File: src/rtl/alu_req_arbiter_pkg.sv
// Shared types for the ALU request arbiter: ALU opcodes, arbiter FSM states and bus widths.
package alu_pkg;

  localparam int OP_W   = 3;
  localparam int DATA_W = 8;
  localparam int RES_W  = 16;

  typedef enum logic [OP_W-1:0] {
    OP_NO_OP = 3'b000,
    OP_ADD   = 3'b001,
    OP_AND   = 3'b010,
    OP_XOR   = 3'b011,
    OP_MUL   = 3'b100,
    OP_RST   = 3'b111
  } operation_t;

  typedef enum logic [1:0] {
    IDLE = 2'd0,
    BUSY = 2'd1,
    RESP = 2'd2
  } arb_state_t;

  // True for opcodes that must actually be sent to the ALU.
  function automatic logic is_alu_op(input logic [OP_W-1:0] op);
    case (op)
      OP_ADD, OP_AND, OP_XOR, OP_MUL, OP_RST: return 1'b1;
      default:                                return 1'b0;
    endcase
  endfunction

endpackage

File: src/rtl/alu_req_arbiter_if.sv
// Requester command/response bus plus ALU port group seen by the arbiter.
interface alu_req_arbiter_if import alu_pkg::*; #(parameter int N_REQ = 4);

  logic [N_REQ-1:0]        req_valid;
  logic [N_REQ-1:0]        req_ready;
  logic [OP_W*N_REQ-1:0]   req_op;
  logic [DATA_W*N_REQ-1:0] req_a;
  logic [DATA_W*N_REQ-1:0] req_b;
  logic [N_REQ-1:0]        rsp_valid;
  logic [RES_W-1:0]        rsp_result;
  logic                    rsp_error;
  logic                    alu_start;
  logic [OP_W-1:0]         alu_op;
  logic [DATA_W-1:0]       alu_a;
  logic [DATA_W-1:0]       alu_b;
  logic                    alu_done;
  logic [RES_W-1:0]        alu_result;

  modport slave (
    input  req_valid, req_op, req_a, req_b, alu_done, alu_result,
    output req_ready, rsp_valid, rsp_result, rsp_error,
           alu_start, alu_op, alu_a, alu_b
  );

  modport master (
    output req_valid, req_op, req_a, req_b, alu_done, alu_result,
    input  req_ready, rsp_valid, rsp_result, rsp_error,
           alu_start, alu_op, alu_a, alu_b
  );

endinterface

File: src/rtl/alu_req_arbiter_rr.sv
// Combinational round-robin pick: first active request at or above ptr_i, wrapping at N.
module rr_arbiter #(
  parameter int N = 4
) (
  input  logic [N-1:0]         req_i,
  input  logic [$clog2(N)-1:0] ptr_i,
  output logic [N-1:0]         gnt_o,
  output logic [$clog2(N)-1:0] gnt_idx_o,
  output logic                 gnt_any_o
);

  localparam int IW = $clog2(N);
  localparam int CW = IW + 1;

  logic [CW-1:0] cand;

  always_comb begin
    gnt_o     = '0;
    gnt_idx_o = '0;
    gnt_any_o = 1'b0;
    cand      = '0;
    for (int k = 0; k < N; k++) begin
      cand = {1'b0, ptr_i} + CW'(k);
      if (cand >= CW'(N)) begin
        cand = cand - CW'(N);
      end
      if (!gnt_any_o && req_i[cand[IW-1:0]]) begin
        gnt_any_o = 1'b1;
        gnt_idx_o = cand[IW-1:0];
      end
    end
    if (gnt_any_o) begin
      gnt_o[gnt_idx_o] = 1'b1;
    end
  end

endmodule

File: src/rtl/alu_req_arbiter.sv
// Shares one 8x8->16 ALU among N_REQ requesters: round-robin accept, one op in flight,
// local completion of no_op/illegal ops, and a timeout for a hung ALU.
module alu_req_arbiter import alu_pkg::*; #(
  parameter int N_REQ   = 4,
  parameter int TIMEOUT = 16
) (
  input  logic              clk,
  input  logic              reset_n,
  alu_req_arbiter_if.slave  bus
);

  localparam int IDX_W = $clog2(N_REQ);
  localparam int CNT_W = $clog2(TIMEOUT);

  arb_state_t         state_q, state_d;
  logic [IDX_W-1:0]   ptr_q, ptr_d;
  logic [IDX_W-1:0]   gidx_q, gidx_d;
  logic [CNT_W-1:0]   cnt_q, cnt_d;
  logic [OP_W-1:0]    op_q, op_d;
  logic [DATA_W-1:0]  a_q, a_d;
  logic [DATA_W-1:0]  b_q, b_d;
  logic [RES_W-1:0]   result_q, result_d;
  logic               err_q, err_d;

  logic [N_REQ-1:0]   gnt;
  logic [IDX_W-1:0]   gnt_idx;
  logic               gnt_any;
  logic [OP_W-1:0]    sel_op;
  logic [DATA_W-1:0]  sel_a;
  logic [DATA_W-1:0]  sel_b;

  rr_arbiter #(.N(N_REQ)) u_rr (
    .req_i     (bus.req_valid),
    .ptr_i     (ptr_q),
    .gnt_o     (gnt),
    .gnt_idx_o (gnt_idx),
    .gnt_any_o (gnt_any)
  );

  assign sel_op = bus.req_op[OP_W*int'(gnt_idx) +: OP_W];
  assign sel_a  = bus.req_a[DATA_W*int'(gnt_idx) +: DATA_W];
  assign sel_b  = bus.req_b[DATA_W*int'(gnt_idx) +: DATA_W];

  always_ff @(posedge clk) begin
    if (!reset_n) begin
      state_q  <= IDLE;
      ptr_q    <= '0;
      gidx_q   <= '0;
      cnt_q    <= '0;
      op_q     <= '0;
      a_q      <= '0;
      b_q      <= '0;
      result_q <= '0;
      err_q    <= 1'b0;
    end else begin
      state_q  <= state_d;
      ptr_q    <= ptr_d;
      gidx_q   <= gidx_d;
      cnt_q    <= cnt_d;
      op_q     <= op_d;
      a_q      <= a_d;
      b_q      <= b_d;
      result_q <= result_d;
      err_q    <= err_d;
    end
  end

  always_comb begin
    state_d  = state_q;
    ptr_d    = ptr_q;
    gidx_d   = gidx_q;
    cnt_d    = cnt_q;
    op_d     = op_q;
    a_d      = a_q;
    b_d      = b_q;
    result_d = result_q;
    err_d    = err_q;
    case (state_q)
      IDLE: begin
        if (gnt_any) begin
          op_d     = sel_op;
          a_d      = sel_a;
          b_d      = sel_b;
          gidx_d   = gnt_idx;
          cnt_d    = '0;
          result_d = '0;
          err_d    = 1'b0;
          ptr_d    = (gnt_idx == IDX_W'(N_REQ-1)) ? '0 : gnt_idx + 1'b1;
          // no_op and the two unassigned codes never touch the ALU
          if (is_alu_op(sel_op)) begin
            state_d = BUSY;
          end else begin
            state_d = RESP;
            err_d   = (sel_op != OP_NO_OP);
          end
        end
      end
      BUSY: begin
        cnt_d = cnt_q + 1'b1;
        if (bus.alu_done) begin
          result_d = bus.alu_result;
          err_d    = 1'b0;
          state_d  = RESP;
        end else if (cnt_q == CNT_W'(TIMEOUT-1)) begin
          result_d = '0;
          err_d    = 1'b1;
          state_d  = RESP;
        end
      end
      RESP: begin
        state_d = IDLE;
      end
      default: begin
        state_d = IDLE;
      end
    endcase
  end

  // Everything below except req_ready is decoded from flops only.
  assign bus.req_ready  = (state_q == IDLE) ? gnt : '0;
  assign bus.alu_start  = (state_q == BUSY);
  assign bus.alu_op     = (state_q == BUSY) ? op_q : '0;
  assign bus.alu_a      = (state_q == BUSY) ? a_q : '0;
  assign bus.alu_b      = (state_q == BUSY) ? b_q : '0;
  assign bus.rsp_valid  = (state_q == RESP) ? (N_REQ'(1) << gidx_q) : '0;
  assign bus.rsp_result = (state_q == RESP) ? result_q : '0;
  assign bus.rsp_error  = (state_q == RESP) ? err_q : 1'b0;

endmodule

File: src/flat_wrapper.sv
// flat-port wrapper written by rule: the top's interface ports become plain ports
module alu_req_arbiter_flat import alu_pkg::*;
#(
  parameter int N_REQ   = 4,
  parameter int TIMEOUT = 16
)
  (clk, reset_n, bus_req_valid, bus_req_op, bus_req_a, bus_req_b, bus_alu_done, bus_alu_result, bus_req_ready, bus_rsp_valid, bus_rsp_result, bus_rsp_error, bus_alu_start, bus_alu_op, bus_alu_a, bus_alu_b);
  alu_req_arbiter_if #(.N_REQ(N_REQ)) bus_i ();
  input  logic clk;
  input  logic reset_n;
  input wire logic [$bits(bus_i.req_valid)-1:0] bus_req_valid;
  input wire logic [$bits(bus_i.req_op)-1:0] bus_req_op;
  input wire logic [$bits(bus_i.req_a)-1:0] bus_req_a;
  input wire logic [$bits(bus_i.req_b)-1:0] bus_req_b;
  input wire logic [$bits(bus_i.alu_done)-1:0] bus_alu_done;
  input wire logic [$bits(bus_i.alu_result)-1:0] bus_alu_result;
  output wire logic [$bits(bus_i.req_ready)-1:0] bus_req_ready;
  output wire logic [$bits(bus_i.rsp_valid)-1:0] bus_rsp_valid;
  output wire logic [$bits(bus_i.rsp_result)-1:0] bus_rsp_result;
  output wire logic [$bits(bus_i.rsp_error)-1:0] bus_rsp_error;
  output wire logic [$bits(bus_i.alu_start)-1:0] bus_alu_start;
  output wire logic [$bits(bus_i.alu_op)-1:0] bus_alu_op;
  output wire logic [$bits(bus_i.alu_a)-1:0] bus_alu_a;
  output wire logic [$bits(bus_i.alu_b)-1:0] bus_alu_b;
  assign bus_i.req_valid = bus_req_valid;
  assign bus_i.req_op = bus_req_op;
  assign bus_i.req_a = bus_req_a;
  assign bus_i.req_b = bus_req_b;
  assign bus_i.alu_done = bus_alu_done;
  assign bus_i.alu_result = bus_alu_result;
  assign bus_req_ready = bus_i.req_ready;
  assign bus_rsp_valid = bus_i.rsp_valid;
  assign bus_rsp_result = bus_i.rsp_result;
  assign bus_rsp_error = bus_i.rsp_error;
  assign bus_alu_start = bus_i.alu_start;
  assign bus_alu_op = bus_i.alu_op;
  assign bus_alu_a = bus_i.alu_a;
  assign bus_alu_b = bus_i.alu_b;
  alu_req_arbiter #(.N_REQ(N_REQ), .TIMEOUT(TIMEOUT)) u_core (.clk(clk), .reset_n(reset_n), .bus(bus_i));
endmodule
File: config.mk
export PLATFORM = ihp-sg13g2
export DESIGN_NAME = alu_req_arbiter_flat
export DESIGN_NICKNAME = d
export VERILOG_FILES = /design/src/rtl/alu_req_arbiter_pkg.sv /design/src/rtl/alu_req_arbiter_if.sv /design/src/rtl/alu_req_arbiter_rr.sv /design/src/rtl/alu_req_arbiter.sv /design/src/flat_wrapper.sv
export SDC_FILE = /design/constraint.sdc
export NUM_CORES = 1
export LEC_CHECK = 0
export BUFFER_PORTS_ARGS = -buffer_cell sg13g2_buf_2
export CAP_MARGIN = 10
export CORE_MARGIN = 25
export CORE_UTILIZATION = 25
export CTS_CLUSTER_DIAMETER = 50
export DETAILED_ROUTE_END_ITERATION = 8
export GPL_TIMING_DRIVEN = 0
export MAX_ROUTING_LAYER = Metal4
export PLACE_DENSITY_LB_ADDON = 0.05
export REMOVE_ABC_BUFFERS = 1
export SYNTH_ARGS = -nofsm -noshare
export SYNTH_HDL_FRONTEND = slang
export SYNTH_SLANG_ARGS = --single-unit
export TNS_END_PERCENT = 30
File: constraint.sdc
create_clock -name clk -period 2.2 [get_ports clk]
set_input_delay 0.22 -clock clk [delete_from_list [all_inputs] [get_ports clk]]
set_output_delay 0.22 -clock clk [all_outputs]
set_load 0.02 [all_outputs]
# Yosys cells after proc, flatten, opt, wreduce, memory -nomap -nowiden
# Cells that the tools add are included.
op_classes:
  add_sub_neg: 9
  multipliers: 1
  n_div: 0
  magnitude_cmp: 10
  eq_ne: 11
  shifts: 4
  muxes: 50
  n_bitwise: 0
  reduce_logical: 15
ops:
  columns: ["op", "count"]
  rows:
  - ["16-bit two-way mux", 4]
  - ["32-bit by 6-bit variable part select with 8-bit output", 2]
  - ["16-bit one-hot mux with 2 select lines", 1]
  - ["12-bit by 32-bit variable part select with 3-bit output", 1]
  - ["2-bit two-way mux", 13]
  - ["1-bit two-way mux", 17]
  - ["4-bit two-way mux", 4]
  - ["8-bit two-way mux", 2]
  - ["2-bit by 3-bit less-than comparator with 1-bit output (second input constant)", 5]
  - ["3-bit greater-or-equal comparator (second input constant)", 3]
  - ["1-bit binary-select mux with 2-bit select", 4]
  - ["4-bit one-hot mux with 2 select lines", 1]
  - ["2-bit by 1-bit subtractor with 2-bit output (second input constant)", 4]
  - ["2-bit by 2-bit adder with 3-bit output (second input constant)", 2]
  - ["3-bit by 2-bit equality test with 1-bit output (second input constant)", 2]
  - ["3-bit equality test (second input constant)", 2]
  - ["2-bit AND reduction", 3]
  - ["5-bit OR reduction", 1]
  - ["4-bit by 1-bit adder with 4-bit output (second input constant)", 1]
  - ["2-bit equality test (second input constant)", 2]
  - ["4-bit equality test (second input constant)", 1]
  - ["1-bit logical AND", 4]
  - ["2-bit by 2-bit multiplier with 4-bit output (first input constant)", 1]
  - ["2-bit one-hot mux with 2 select lines", 1]
  - ["other kinds (17)", 19]
word_totals:
  regBits: 46
  latch_bits: 0
  ramBits: 0
  romBits: 0
  inputBits: 99
  out_inout_bits: 45
  wordCells: 109
  n_memories: 0

# Logic depth before layout (Yosys ltp)
# Gate-level depths: netlist of the first run.
depth:
  ltp_word: 24
  mapped_depth: 8
  mapped_depth_nobuf: 7

# Hierarchy
# Synthesis of the first run repeated with hierarchy kept, for this count alone.
hier_totals:
  hier_cells: 351
  area_unflattened_um2: 5610.0
modules_own_cells:
  columns: ["mod", "n_inst", "cells_each", "area_each_um2", "seq_area_each_um2"]
  rows:
  - ["alu_req_arbiter", 1, 318, 5288.9, 2253.5]
  - ["rr_arbiter", 1, 33, 321.1, 0.0]

# Least setup slack after synthesis of the first run
# Ideal clock, no wire load.
synth_path:
  path_type: "flip-flop to flip-flop"
  startpoint: "register u_core.ptr_q[1]"
  endpoint: "register u_core.a_q[7]"
  setup_ps: 117
  t_arrival_ps: 1239
  t_required_ps: 2083
  slack_ps: 844
  path_stages_with_launch: 8
  n_path_buf: 2
  period_less_slack_ps: 1356
  cell_sequence: "dfrbpq_1 mux2_1 a221oi_1 buf_4 buf_4 mux4_1 mux2_1 and2_1"
synth_between:
  elab_chain_cells: 15
  word_cells_on_any_way: 39
  classes_between: "7 x add/sub; 4 x order compare; 1 x shift; 20 x mux; 7 x reduce/logical"
synth_lines:
  columns: ["element", "line", "rtl"]
  rows:
  - ["start: declaration", "alu_req_arbiter.sv:16", "logic [IDX_W-1:0] ptr_q, ptr_d;"]
  - ["start signal: assignment", "alu_req_arbiter.sv:57", "ptr_q <= ptr_d;"]
  - ["branches (longest 15 deep; another with 2-bit by 1-bit adder with 3-bit output)", null, null]
  - ["end signal: assignment", "alu_req_arbiter.sv:51", "a_q <= '0;"]
  - ["end signal: assignment", "alu_req_arbiter.sv:61", "a_q <= a_d;"]
  - ["end: declaration", "alu_req_arbiter.sv:20", "logic [DATA_W-1:0] a_q, a_d;"]
# Several ways; the timed one is not identified. The select of a mux whose other input is x is not followed.
# A chain may end at the register's enable or synchronous reset.

# Worst setup path in the final report of the first run
layout_path:
  startpoint: "register u_core.state_q[0]"
  endpoint: "register u_core.result_q[15]"
layout_between:
  elab_chain_cells: 3
  word_cells_on_any_way: 7
  classes_between: "3 x eq/ne; 1 x mux; 3 x reduce/logical"
layout_lines:
  columns: ["element", "line", "rtl"]
  rows:
  - ["start: declaration", "alu_req_arbiter.sv:15", "arb_state_t state_q, state_d;"]
  - ["start signal: assignment", "alu_req_arbiter.sv:56", "state_q <= state_d;"]
  - ["2-bit by 1-bit equality test with 1-bit output or 2-bit logical NOT (tied branches)", "alu_req_arbiter.sv:78", "case (state_q)"]
  - ["3-bit by 2-bit inequality test with 1-bit output (no line), or another cell as far along", null, null]
  - ["3-bit AND reduction (no line)", null, null]
  - ["end signal: assignment", "alu_req_arbiter.sv:63", "result_q <= result_d;"]
  - ["end: declaration", "alu_req_arbiter.sv:22", "logic [RES_W-1:0] result_q, result_d;"]
# Parallel ways exist; a longest one is shown, timed or not.

==> results of run 1 <==
==> layout make-up <==
class	count	area share
clock buffer	9	0.03022
clock inverter	2	0.001550
inverter	6	0.004649
multi-input combinational	201	0.3745
sequential	46	0.3208
tie	46	0.04752
timing repair buffer	178	0.2208
==> power breakdown <==
part | internal, mW | switching, mW
clock network | 0.304 | 0.224
logic | 0.798 | 0.718
registers | 1.44 | 0.0890
total | 2.54 | 1.03
==> layout by cell type (no fill, tap or decap) <==
master	count
xor2_1	2
nand2_1	8
nor3_2	1
a22oi_1	20
nand4_1	2
buf_2	143
o21ai_1	8
nor2b_1	25
nor4_2	1
and2_1	60
mux4_1	19
nor3_1	3
nor2_2	1
mux2_1	20
buf_1	35
nand2_2	1
inv_1	8
a21oi_2	2
nand3_1	3
nand2b_1	3
nor2_1	11
and3_1	1
buf_8	9
a221oi_1	2
nand3b_1	1
a21oi_1	6
tiehi	46
xnor2_1	1
dfrbpq_1	46
==> worst reg2reg max path, stage by stage, from the launching register on <==
cell,delay (ns)
dfrbpq_1,0.21
inv_1,0.09
nor2_1,0.06
buf_1,0.18
buf_1,0.22
buf_1,0.23
a21oi_1,0.18
nor2_2,0.06
buf_1,0.16
buf_1,0.22
a22oi_1,0.10
nor2b_1,0.06
==> sequential cells by signal (all words and copies together), names as in the netlist <==
register and flops:
u_core.ptr_q 2, u_core.a_q 8, u_core.state_q 2, u_core.gidx_q 2, u_core.cnt_q 4, u_core.err_q 1
u_core.result_q 16, u_core.op_q 3, u_core.b_q 8
==> metrics by stage <==
step | area (um2) | hold WS (ns)
final | 7025 | 0.2409
after global routing | 7025 | 0.2236
after CTS | 7025 | 0.2215
after detailed placement | 6802 | 0.2934
after global placement | 6548 | 0.2917
after floorplan | 5251 | 0.2802
==> cell usage after synthesis <==
cell      instances  area share
a22oi_1          20       0.043
xor2_1            2      0.0057
nor3_2            1      0.0032
a21oi_1           6       0.011
nand2_1           8       0.011
nand4_1           2      0.0043
nor2_2            1      0.0021
mux2_1           20       0.071
nand2_2           1      0.0021
nor2_1           11       0.016
nand2b_1          3      0.0053
inv_1             6      0.0064
nor2b_1          25       0.044
xnor2_1           1      0.0028
a21oi_2           2      0.0057
buf_2             2      0.0036
o21ai_1           8       0.014
nor3_1            3      0.0053
buf_8             1      0.0046
nor4_2            1      0.0043
mux4_1           19        0.14
buf_1            13       0.018
tiehi             1      0.0014
nand3b_1          1      0.0025
nand3_1           3      0.0053
and3_1            1      0.0025
a221oi_1          2      0.0057
and2_1           60        0.11
buf_4             3      0.0085
dfrbpq_1         46        0.44
==> worst min-delay path by stage <==
stage	cells past startpoint	endpoint	start	slack, ns
after CTS	3	u_core.result_q[2]	bus_alu_result[2]	0.22
after global routing	3	u_core.result_q[1]	bus_alu_result[1]	0.22
after floorplan	2	u_core.result_q[0]	u_core.result_q[0]	0.28
after detailed placement	2	u_core.result_q[1]	u_core.result_q[1]	0.29
after global placement	2	u_core.result_q[7]	u_core.result_q[7]	0.29
final	3	u_core.result_q[0]	bus_alu_result[0]	0.24
==> cell families after synthesis <==
group | Yosys count | synth area share
other | 1 | 0.001422
AND/OR/NAND/NOR | 121 | 0.2151
buffers and inverters | 25 | 0.04160
AO/OA/AOI/OAI | 38 | 0.07878
XOR/XNOR | 3 | 0.008533
multiplexers | 39 | 0.2130
flip-flops | 46 | 0.4416
==> metal layers <==
layer,vias up,share of wire,track usage
Metal5,-,0,-
Metal4,0,0.0058,0
Metal3,8,0.48,0.09085
Metal2,1053,0.51,0.1234
Metal1,1400,-,-
==> results by group, run 1 <==
STA
  – Setup ws final: around 0.31 ns
  – TNS Setup: 0 ns
  – Max-fanout violation count: 0
  – Headroom to the max-slew limit: 0.8453
  – Clock skew: 0.002896 ns
  – RSZ-0062 raised after global routing: false
  – Slew Limit Fails: 0
  – Final setup vio count: 0
  – Maximum clock rate: 0.5288 GHz
  – Period minus WS final: roughly 1.9 ns
  – Tcrit/Tclk final: 0.8596
  – Final hold vios: 0
  – Worst Max-Slew Pin Slew: 0.3880 ns

GRT
  – Antenna violations before repair: 0
  – Total global routing overflow: 0
  – GRT Util Overall: 0.07314
  – Largest net degree at the start of global routing: 9
  – Vias in the first global route: 2827
  – First-pass GRT wire length: 20770 um

Drt
  – DR vias: between 2000 and 2500
  – Vias per cell: 5.043
  – DR WL/cell: 30.15 um
  – DRT antenna net count: 0
  – Drt total wl: 14710 um
  – DRT Metal2 WL: 7524 um
  – Starting DRT DRC Count: 56
  – Drt pass-1 iters: 4
  – DRC Markers: 0
  – Metal3 routed WL: 7102 um
  – Metal4 WL post-DR: 86 um

Pwr
  – Leak: 831.7 nW
  – Tot Pwr: 3.575 mW
  – Power per Cell Area: 508.9 nW/um2
  – Maximum VDD drop: 0.003735 V

Placement
  – Hpwl dp: approximately 12000 um
  – Placed insts: 477
  – I/O Buffers: 143
  – Routability-driven placement congestion ratio: 0.6846
  – Pre-CTS setup slack: about 0.26 ns

Clock tree
  – H-tree lvl count: 3
  – Reg clk slew, reported paths: around 0.030 ns
  – Cts repair resizes: 0
  – CTS tree: done
  – Sink Count: 46
  – Setup bufs post-CTS: 0
  – CTS Root Cell: buf_8
  – Cts hold-fix bufs: 0
  – Clock latency on the worst-skew pair: 0.18 ns
  – Bufs on Longest Clock Path: 2
  – CTS buffer count: 9

Synthesis
  – Synth Warn #: 1
  – Number of synthesized register bits: 46
  – Post-Syn Area: 5104 um2
  – Syn Area/Cell: 18.70 um2
  – Sequential area share after synthesis: 0.4416
  – Syn Inst Count: 273
  – Cell variety after synth: 30

Cells and area
  – Antenna diode count: 0
  – Area occupied by multi-input gates: 2631 um2
  – Area Overhead vs Synth: 37.65%
  – Final net count: 587
  – FF/Latch Area: 2253 um2
  – Final Core Density: 0.3535
  – Fin cells: 488
  – Fillers: 1334
  – Proportion of layout cells with a drive suffix above 1: 0.3238

Worst setup path
  – Worst path slowest cell: buf_1
  – Critical path required time: 2.25 ns
  – Crit path depth: 11
  – CP max FO: 8
  – Worst reg2reg setup slack: approximately 0.3 ns
  – FF-to-FF path depth: 11
  – Reg2reg start: u_core.state_q[0]
  – Startpoint Class: register
  – Delay-heaviest family, CP: buffers and inverters
  – Critical Path Sink: u_core.result_q[15]
  – Crit path from: u_core.state_q[0]
  – Arrival time at the worst endpoint: between 1.5 and 2 ns
  – Max incr delay on CP: 0.23 ns
  – Critical path endpoint category: register
  – RR Endpoint: u_core.result_q[15]
  – Crit-path cells: inv_1 > nor2_1 > buf_1 > buf_1 > buf_1 > a21oi_1 > nor2_2 > buf_1 > buf_1 > a22oi_1 > nor2b_1
  – Crit path kind: register to register
  – WP buf/inv: 6
  – Most used cell, CP: buf_1

Floorplan
  – # Taps: 0
  – Die X: 192.9 um
  – Starting density of the core: 0.2568
  – Row cnt: 37
  – Core footprint: between 15000 and 20000 um2
  – # IOs: 144
  – Chip height: 192.9 um
  – Die area: 37200 um2

Hold path
  – Worst hold path class: input port to register

Status
  – Status: complete, no violations

Job
  – Max_cap viols: 0
No activity file was read; power rests on OpenSTA's default activity.
==> run 2: changes to the inputs <==
- CORE_MARGIN: 25 -> 18
==> results by group, run 2 (synthesis gave the netlist of run 1 again) <==
Status
  – Status: complete, no violations

STA
  – Setup ws final: 0.2986 ns (-0.01027 ns)
  – Final setup vio count: 0 (unchanged)
  – Final hold vios: 0 (unchanged)
  – RSZ-0062 raised after global routing: false
  – Clock skew: 0.003136 ns (+0.0002394 ns)
  – Headroom to the max-slew limit: 0.8427 (-0.002544)
  – Slew Limit Fails: 0 (unchanged)
  – Period minus WS final: 1.901 ns (+0.01027 ns)
  – Worst Max-Slew Pin Slew: 0.3944 ns (+0.006380 ns)
  – Tcrit/Tclk final: 0.8643 (+0.004670)
  – Max-fanout violation count: 0 (unchanged)
  – Maximum clock rate: 0.5259 GHz (-0.54%)

Clock tree
  – CTS buffer count: 9 (unchanged)
  – Setup bufs post-CTS: 0 (unchanged)
  – CTS Root Cell: buf_8
  – Sink Count: 46 (unchanged)
  – Cts hold-fix bufs: 0 (unchanged)
  – Bufs on Longest Clock Path: 2 (unchanged)
  – Cts repair resizes: 0 (unchanged)
  – Clock latency on the worst-skew pair: 0.17 ns (about the same)
  – CTS tree: done
  – H-tree lvl count: 3 (unchanged)
  – Reg clk slew, reported paths: 0.03 ns (about the same)

Drt
  – Drt pass-1 iters: 4 (unchanged)
  – DRT antenna net count: 0 (unchanged)
  – DR WL/cell: 28.68 um (-4.9%)
  – DR vias: 2435 (-1.1%)
  – DRC Markers: 0 (unchanged)
  – Starting DRT DRC Count: 84 (+50%)
  – Drt total wl: 13910 um (-5.4%)
  – Vias per cell: 5.021 (-0.44%)

Pwr
  – Tot Pwr: 3.566 mW (-0.26%)
  – Register share of total power: 0.430 (+0.002)
  – Net Sw Power: 1.027 mW (-0.35%)
  – Maximum VDD drop: 0.01213 V (+220%)
  – Cell-internal power: 2.538 mW (-0.22%)
  – Leak: 838.2 nW (+0.78%)
  – Combinational Power Share: 0.422 (-0.002)
  – Power per Cell Area: 509.0 nW/um2 (about the same)
  – Switching Fraction: 0.2881 (about the same)
  – Clock share of power: 0.148 (about the same)

Worst setup path
  – Max incr delay on CP: 0.23 ns (about the same)
  – Most used cell, CP: buf_1
  – WP buf/inv: 6 (unchanged)
  – Delay-heaviest family, CP: buffers and inverters
  – Worst path slowest cell: buf_1
  – Startpoint Class: register
  – Critical path required time: 2.25 ns (about the same)
  – Crit path kind: register to register
  – Crit-path cells: inv_1 > nor2_1 > buf_1 > buf_1 > buf_2 > a21oi_1 > nor2_2 > buf_1 > buf_1 > a22oi_1 > nor2b_1
  – CP max FO: 8 (unchanged)
  – Arrival time at the worst endpoint: 1.95 ns (about the same)
  – Critical path endpoint category: register

Cells and area
  – Max FFs per register: 16 (unchanged)
  – Commonest cells after routing, fill and taps aside: buf_2 (144), and2_1 (60), dfrbpq_1 (46), tiehi (46), buf_1 (31)
  – Design area: 7005 um2 (-0.28%)
  – Final Core Density: 0.3514 (-0.002192)
  – Top flop regs: u_core.result_q x16, u_core.a_q x8, u_core.b_q x8
  – Final net count: 584 (-0.51%)
  – Largest reg by FF count: u_core.result_q
  – Most common cell after layout, fill and taps aside: buf_2
  – Antenna diode count: 0 (unchanged)
  – Area Overhead vs Synth: 37.26%
  – Proportion of layout cells with a drive suffix above 1: 0.3278 (+0.004065)

Floorplan
  – Chip height: 178.9 um (-7.3%)
  – Die area: 32000 um2 (-14%)
  – # Taps: 0 (unchanged)
  – Starting density of the core: 0.2560 (-0.0008648)
  – # IOs: 144 (unchanged)
  – Die X: 178.9 um (-7.3%)
  – Row cnt: 37 (unchanged)
  – Core footprint: 19940 um2 (+0.34%)

GRT
  – Antenna violations before repair: 0 (unchanged)
  – Vias in the first global route: 2860 (+1.2%)
  – Largest net degree at the start of global routing: 9 (unchanged)
  – Total global routing overflow: 0 (unchanged)
  – GRT Util Overall: 0.08189 (+0.008750)
  – First-pass GRT wire length: 20400 um (-1.8%)

Placement
  – Pre-CTS setup slack: 0.1923 ns (-0.07102 ns)
  – I/O Buffers: 143 (unchanged)
  – Cell Area, Placed: 6780 um2 (-0.32%)
  – Routability-driven placement congestion ratio: 0.7397 (+8.0%)
  – Hpwl dp: 11400 um (-7.1%)

Job
  – Max_cap viols: 0 (unchanged)

Hold path
  – Worst hold path class: input port to register
run 2: power by group through the flow:
| stage | logic (mW) | clock network (mW) | registers, mW |
|---|---|---|---|
| 2_1_floorplan | 1.16 | 0 | 1.51 |
| 3_3_place_gp | 1.58 | 0 | 1.54 |
| 3_5_place_dp | 1.53 | 0 | 1.55 |
| 4_1_cts | 1.53 | 0.554 | 1.54 |
| 5_1_grt | 1.65 | 0.590 | 1.56 |
| 6_report | 1.50 | 0.529 | 1.53 |
run 2: worst paths after layout:
path / startpoint / to / slack [ns] / cells past startpoint
min: bus_alu_result[6] / u_core.result_q[6] / 0.24 / 3
max: u_core.state_q[0] / u_core.result_q[12] / 0.30 / 11
min reg2reg: u_core.result_q[6] / u_core.result_q[6] / 0.30 / 2
max reg2reg: u_core.state_q[0] / u_core.result_q[12] / 0.30 / 11
run 2: area by class of cell:
| class | instances | area (um2) |
|---|---|---|
| Multi-Input combinational cell | 201 | 2631 |
| Timing Repair Buffer | 175 | 1531 |
| Tie cell | 46 | 333.8 |
| Inverter | 6 | 32.66 |
| Sequential cell | 46 | 2253 |
| Fill cell | 1345 | 12930 |
| Clock inverter | 2 | 10.89 |
| Clock buffer | 9 | 212.3 |
run 2: stage by stage:
| stage | hold slack [ns] | cells | TNS, ns |
|---|---|---|---|
| 6_report | 0.2410 | 485 | 0 |
| 3_3_place_gp | 0.2914 | 442 | -33.42 |
| 5_1_grt | 0.2326 | 485 | 0 |
| 3_5_place_dp | 0.2953 | 474 | 0 |
| 4_1_cts | 0.2264 | 485 | 0 |
| 2_1_floorplan | 0.2802 | 299 | -9.326 |
run 2: worst min-delay path, stage by stage:
cell and delay [ns]:
buf_2 0.06, a22oi_1 0.07, nor2b_1 0.03
run 2: per-layer routing:
| metal | wire (um) | global-route usage | vias up | share of wire |
|---|---|---|---|---|
| Metal1 | - | - | 1400 | - |
| Metal2 | 6982 | 0.1344 | 1035 | 0.50 |
| Metal5 | 0 | - | - | 0 |
| Metal4 | 0 | 0 | 0 | 0 |
| Metal3 | 6929 | 0.1048 | 0 | 0.50 |
==> run 3: changes to the inputs <==
--- a/config.mk
+++ b/config.mk
@@ -9,2 +9,4 @@
 export CAP_MARGIN = 10
+export CELL_PAD_IN_SITES_DETAIL_PLACEMENT = 1
+export CELL_PAD_IN_SITES_GLOBAL_PLACEMENT = 1
 export CORE_MARGIN = 18
==> constraint.sdc (replaced) <==
create_clock -name clk -period 2.2 [get_ports clk]
set_input_delay 0.33 -clock clk [delete_from_list [all_inputs] [get_ports clk]]
set_output_delay 0.33 -clock clk [all_outputs]
set_load 0.02 [all_outputs]
==> results by group, run 3 (synthesis gave the netlist of run 1 again) <==
Status
  – Status: complete, no violations

Floorplan
  – # IOs: 144 (unchanged)
  – Die X: 178.9 um (unchanged)
  – Die area: 32000 um2 (unchanged)
  – # Taps: 0 (unchanged)
  – Chip height: 178.9 um (unchanged)
  – Row cnt: 37 (unchanged)
  – Starting density of the core: 0.2560 (unchanged)
  – Core footprint: 19940 um2 (unchanged)

STA
  – Period minus WS final: 1.825 ns (-0.07609 ns)
  – Tcrit/Tclk final: 0.8297 (-0.03459)
  – Headroom to the max-slew limit: 0.8475 (+0.004755)
  – Final setup vio count: 0 (unchanged)
  – Final hold vios: 0 (unchanged)
  – Maximum clock rate: 0.5479 GHz (+4.2%)
  – Slew Limit Fails: 0 (unchanged)
  – TNS Setup: 0 ns (unchanged)
  – Max-fanout violation count: 0 (unchanged)
  – Worst Max-Slew Pin Slew: 0.3825 ns (-0.01192 ns)
  – Clock skew: 0.003397 ns (+0.0002614 ns)
  – RSZ-0062 raised after global routing: false

Placement
  – Routability-driven placement congestion ratio: 0.7077 (-4.3%)
  – I/O Buffers: 143 (unchanged)
  – Hpwl dp: 11840 um (+3.9%)

Clock tree
  – CTS Root Cell: buf_8
  – Sink Count: 46 (unchanged)
  – Bufs on Longest Clock Path: 2 (unchanged)
  – CTS tree: done
  – CTS buffer count: 9 (unchanged)
  – Cts hold-fix bufs: 0 (unchanged)
  – Cts repair resizes: 0 (unchanged)
  – Reg clk slew, reported paths: 0.03 ns (about the same)
  – Setup bufs post-CTS: 0 (unchanged)
  – Clock latency on the worst-skew pair: 0.17 ns (about the same)
  – H-tree lvl count: 3 (unchanged)

GRT
  – GRT Util Overall: 0.08443 (+0.002543)
  – Vias in the first global route: 2980 (+4.2%)
  – Antenna violations before repair: 0 (unchanged)
  – Largest net degree at the start of global routing: 9 (unchanged)
  – Total global routing overflow: 0 (unchanged)
  – First-pass GRT wire length: 21300 um (+4.4%)

Worst setup path
  – Arrival time at the worst endpoint: 1.88 ns (-0.07 ns)
  – CP max FO: 8 (unchanged)
  – Critical Path Sink: u_core.err_q
  – Critical path endpoint category: register
  – Startpoint Class: input port
  – Critical path required time: 2.25 ns (about the same)
  – Reg2reg start: u_core.ptr_q[1]
  – Crit path kind: input port to register
  – Crit path from: bus_req_valid[2]
  – RR Endpoint: u_core.err_q
  – FF-to-FF path depth: 9 (-2)
  – Worst reg2reg setup slack: 0.46 ns (+0.16 ns)

Cells and area
  – Fillers: 1455 (+8.2%)
  – Antenna diode count: 0 (unchanged)
  – Max FFs per register: 16 (unchanged)
  – Commonest cells after routing, fill and taps aside: buf_2 (143), and2_1 (60), dfrbpq_1 (46), tiehi (46), buf_1 (33)
  – Area occupied by multi-input gates: 2631 um2 (unchanged)
  – Area Overhead vs Synth: 37.36% (about the same)
  – Largest reg by FF count: u_core.result_q
  – Proportion of layout cells with a drive suffix above 1: 0.3251 (-0.002732)
  – Most common cell after layout, fill and taps aside: buf_2
  – FF/Latch Area: 2253 um2 (unchanged)
  – Top flop regs: u_core.result_q x16, u_core.a_q x8, u_core.b_q x8
  – Final net count: 585 (+0.17%)

Pwr
  – Maximum VDD drop: 0.003381 V (-72%)
  – Power per Cell Area: 509.8 nW/um2 (+0.16%)
  – Tot Pwr: 3.574 mW (+0.24%)
  – Leak: 804.2 nW (-4.1%)

Drt
  – DR WL/cell: 29.45 um (+2.7%)
  – DRT antenna net count: 0 (unchanged)
  – Vias per cell: 5.181 (+3.2%)
  – DR vias: 2518 (+3.4%)
  – Drt pass-1 iters: 3 (-1)
  – Drt total wl: 14310 um (+2.9%)
  – Starting DRT DRC Count: 86 (+2.4%)
  – DRC Markers: 0 (unchanged)

Job
  – Max_cap viols: 0 (unchanged)

Hold path
  – Worst hold path class: register to register
run 3: cell count changes in the layout (fill, tap and decap cells not counted):
cell,delta
buf_1,+2
buf_2,-1
run 3: power by group:
part           switching (mW)  internal, mW  total [mW]
clock network           0.220         0.304       0.525
logic                   0.720         0.795        1.51
registers              0.0928          1.44        1.53
total                    1.03          2.54        3.57
run 3: worst max-delay path, cell delays in order:
cell	delay [ns]
buf_2	0.07
nor2b_1	0.12
a221oi_1	0.11
nor2_1	0.08
buf_1	0.13
buf_1	0.34
mux4_1	0.39
xor2_1	0.12
nand2_2	0.09
a21oi_2	0.07
run 3: final cells by class:
| type | instances | area share |
|---|---|---|
| clock buffers | 9 | 0.03028 |
| clock inverters | 2 | 0.001553 |
| inverters | 6 | 0.004658 |
| multi-input cells | 201 | 0.3753 |
| flip-flops and latches | 46 | 0.3214 |
| tie cells | 46 | 0.04762 |
| repair buffers | 176 | 0.2192 |
run 3: worst min path at each step:
stage                              from                   to  slack [ns]  cells past startpoint
floorplan            u_core.result_q[0]   u_core.result_q[0]        0.28                      2
global placement    u_core.result_q[10]  u_core.result_q[10]        0.29                      2
detailed placement   u_core.result_q[4]   u_core.result_q[4]        0.30                      2
CTS                  u_core.result_q[4]   u_core.result_q[4]        0.30                      2
global route         u_core.result_q[8]   u_core.result_q[8]        0.32                      2
finish              u_core.result_q[14]  u_core.result_q[14]        0.30                      2
run 3: per-layer routing:
| metal | share of wire | global-route usage | vias to the layer above | routed length (um) |
|---|---|---|---|---|
| Metal1 | - | - | 1405 | - |
| Metal2 | 0.51 | 0.1371 | 1109 | 7237 |
| Metal3 | 0.49 | 0.1092 | 4 | 7045 |
| Metal4 | 0.0020 | 0 | 0 | 28 |
| Metal5 | 0 | - | - | 0 |
run 3: per-stage QoR:
stage	hold WS, ns	setup WS [ns]	instances	utilization	instance area, um2
after floorplan	0.2802	-0.6161	299	-	5251
after global placement	0.2935	-1.524	442	0.3284	6548
after detailed placement	0.2963	0.1566	475	0.3404	6788
after CTS	0.3050	0.3478	486	0.3516	7011
after global routing	0.3197	0.2428	486	0.3516	7011
final	0.3002	0.3747	486	0.3516	7011
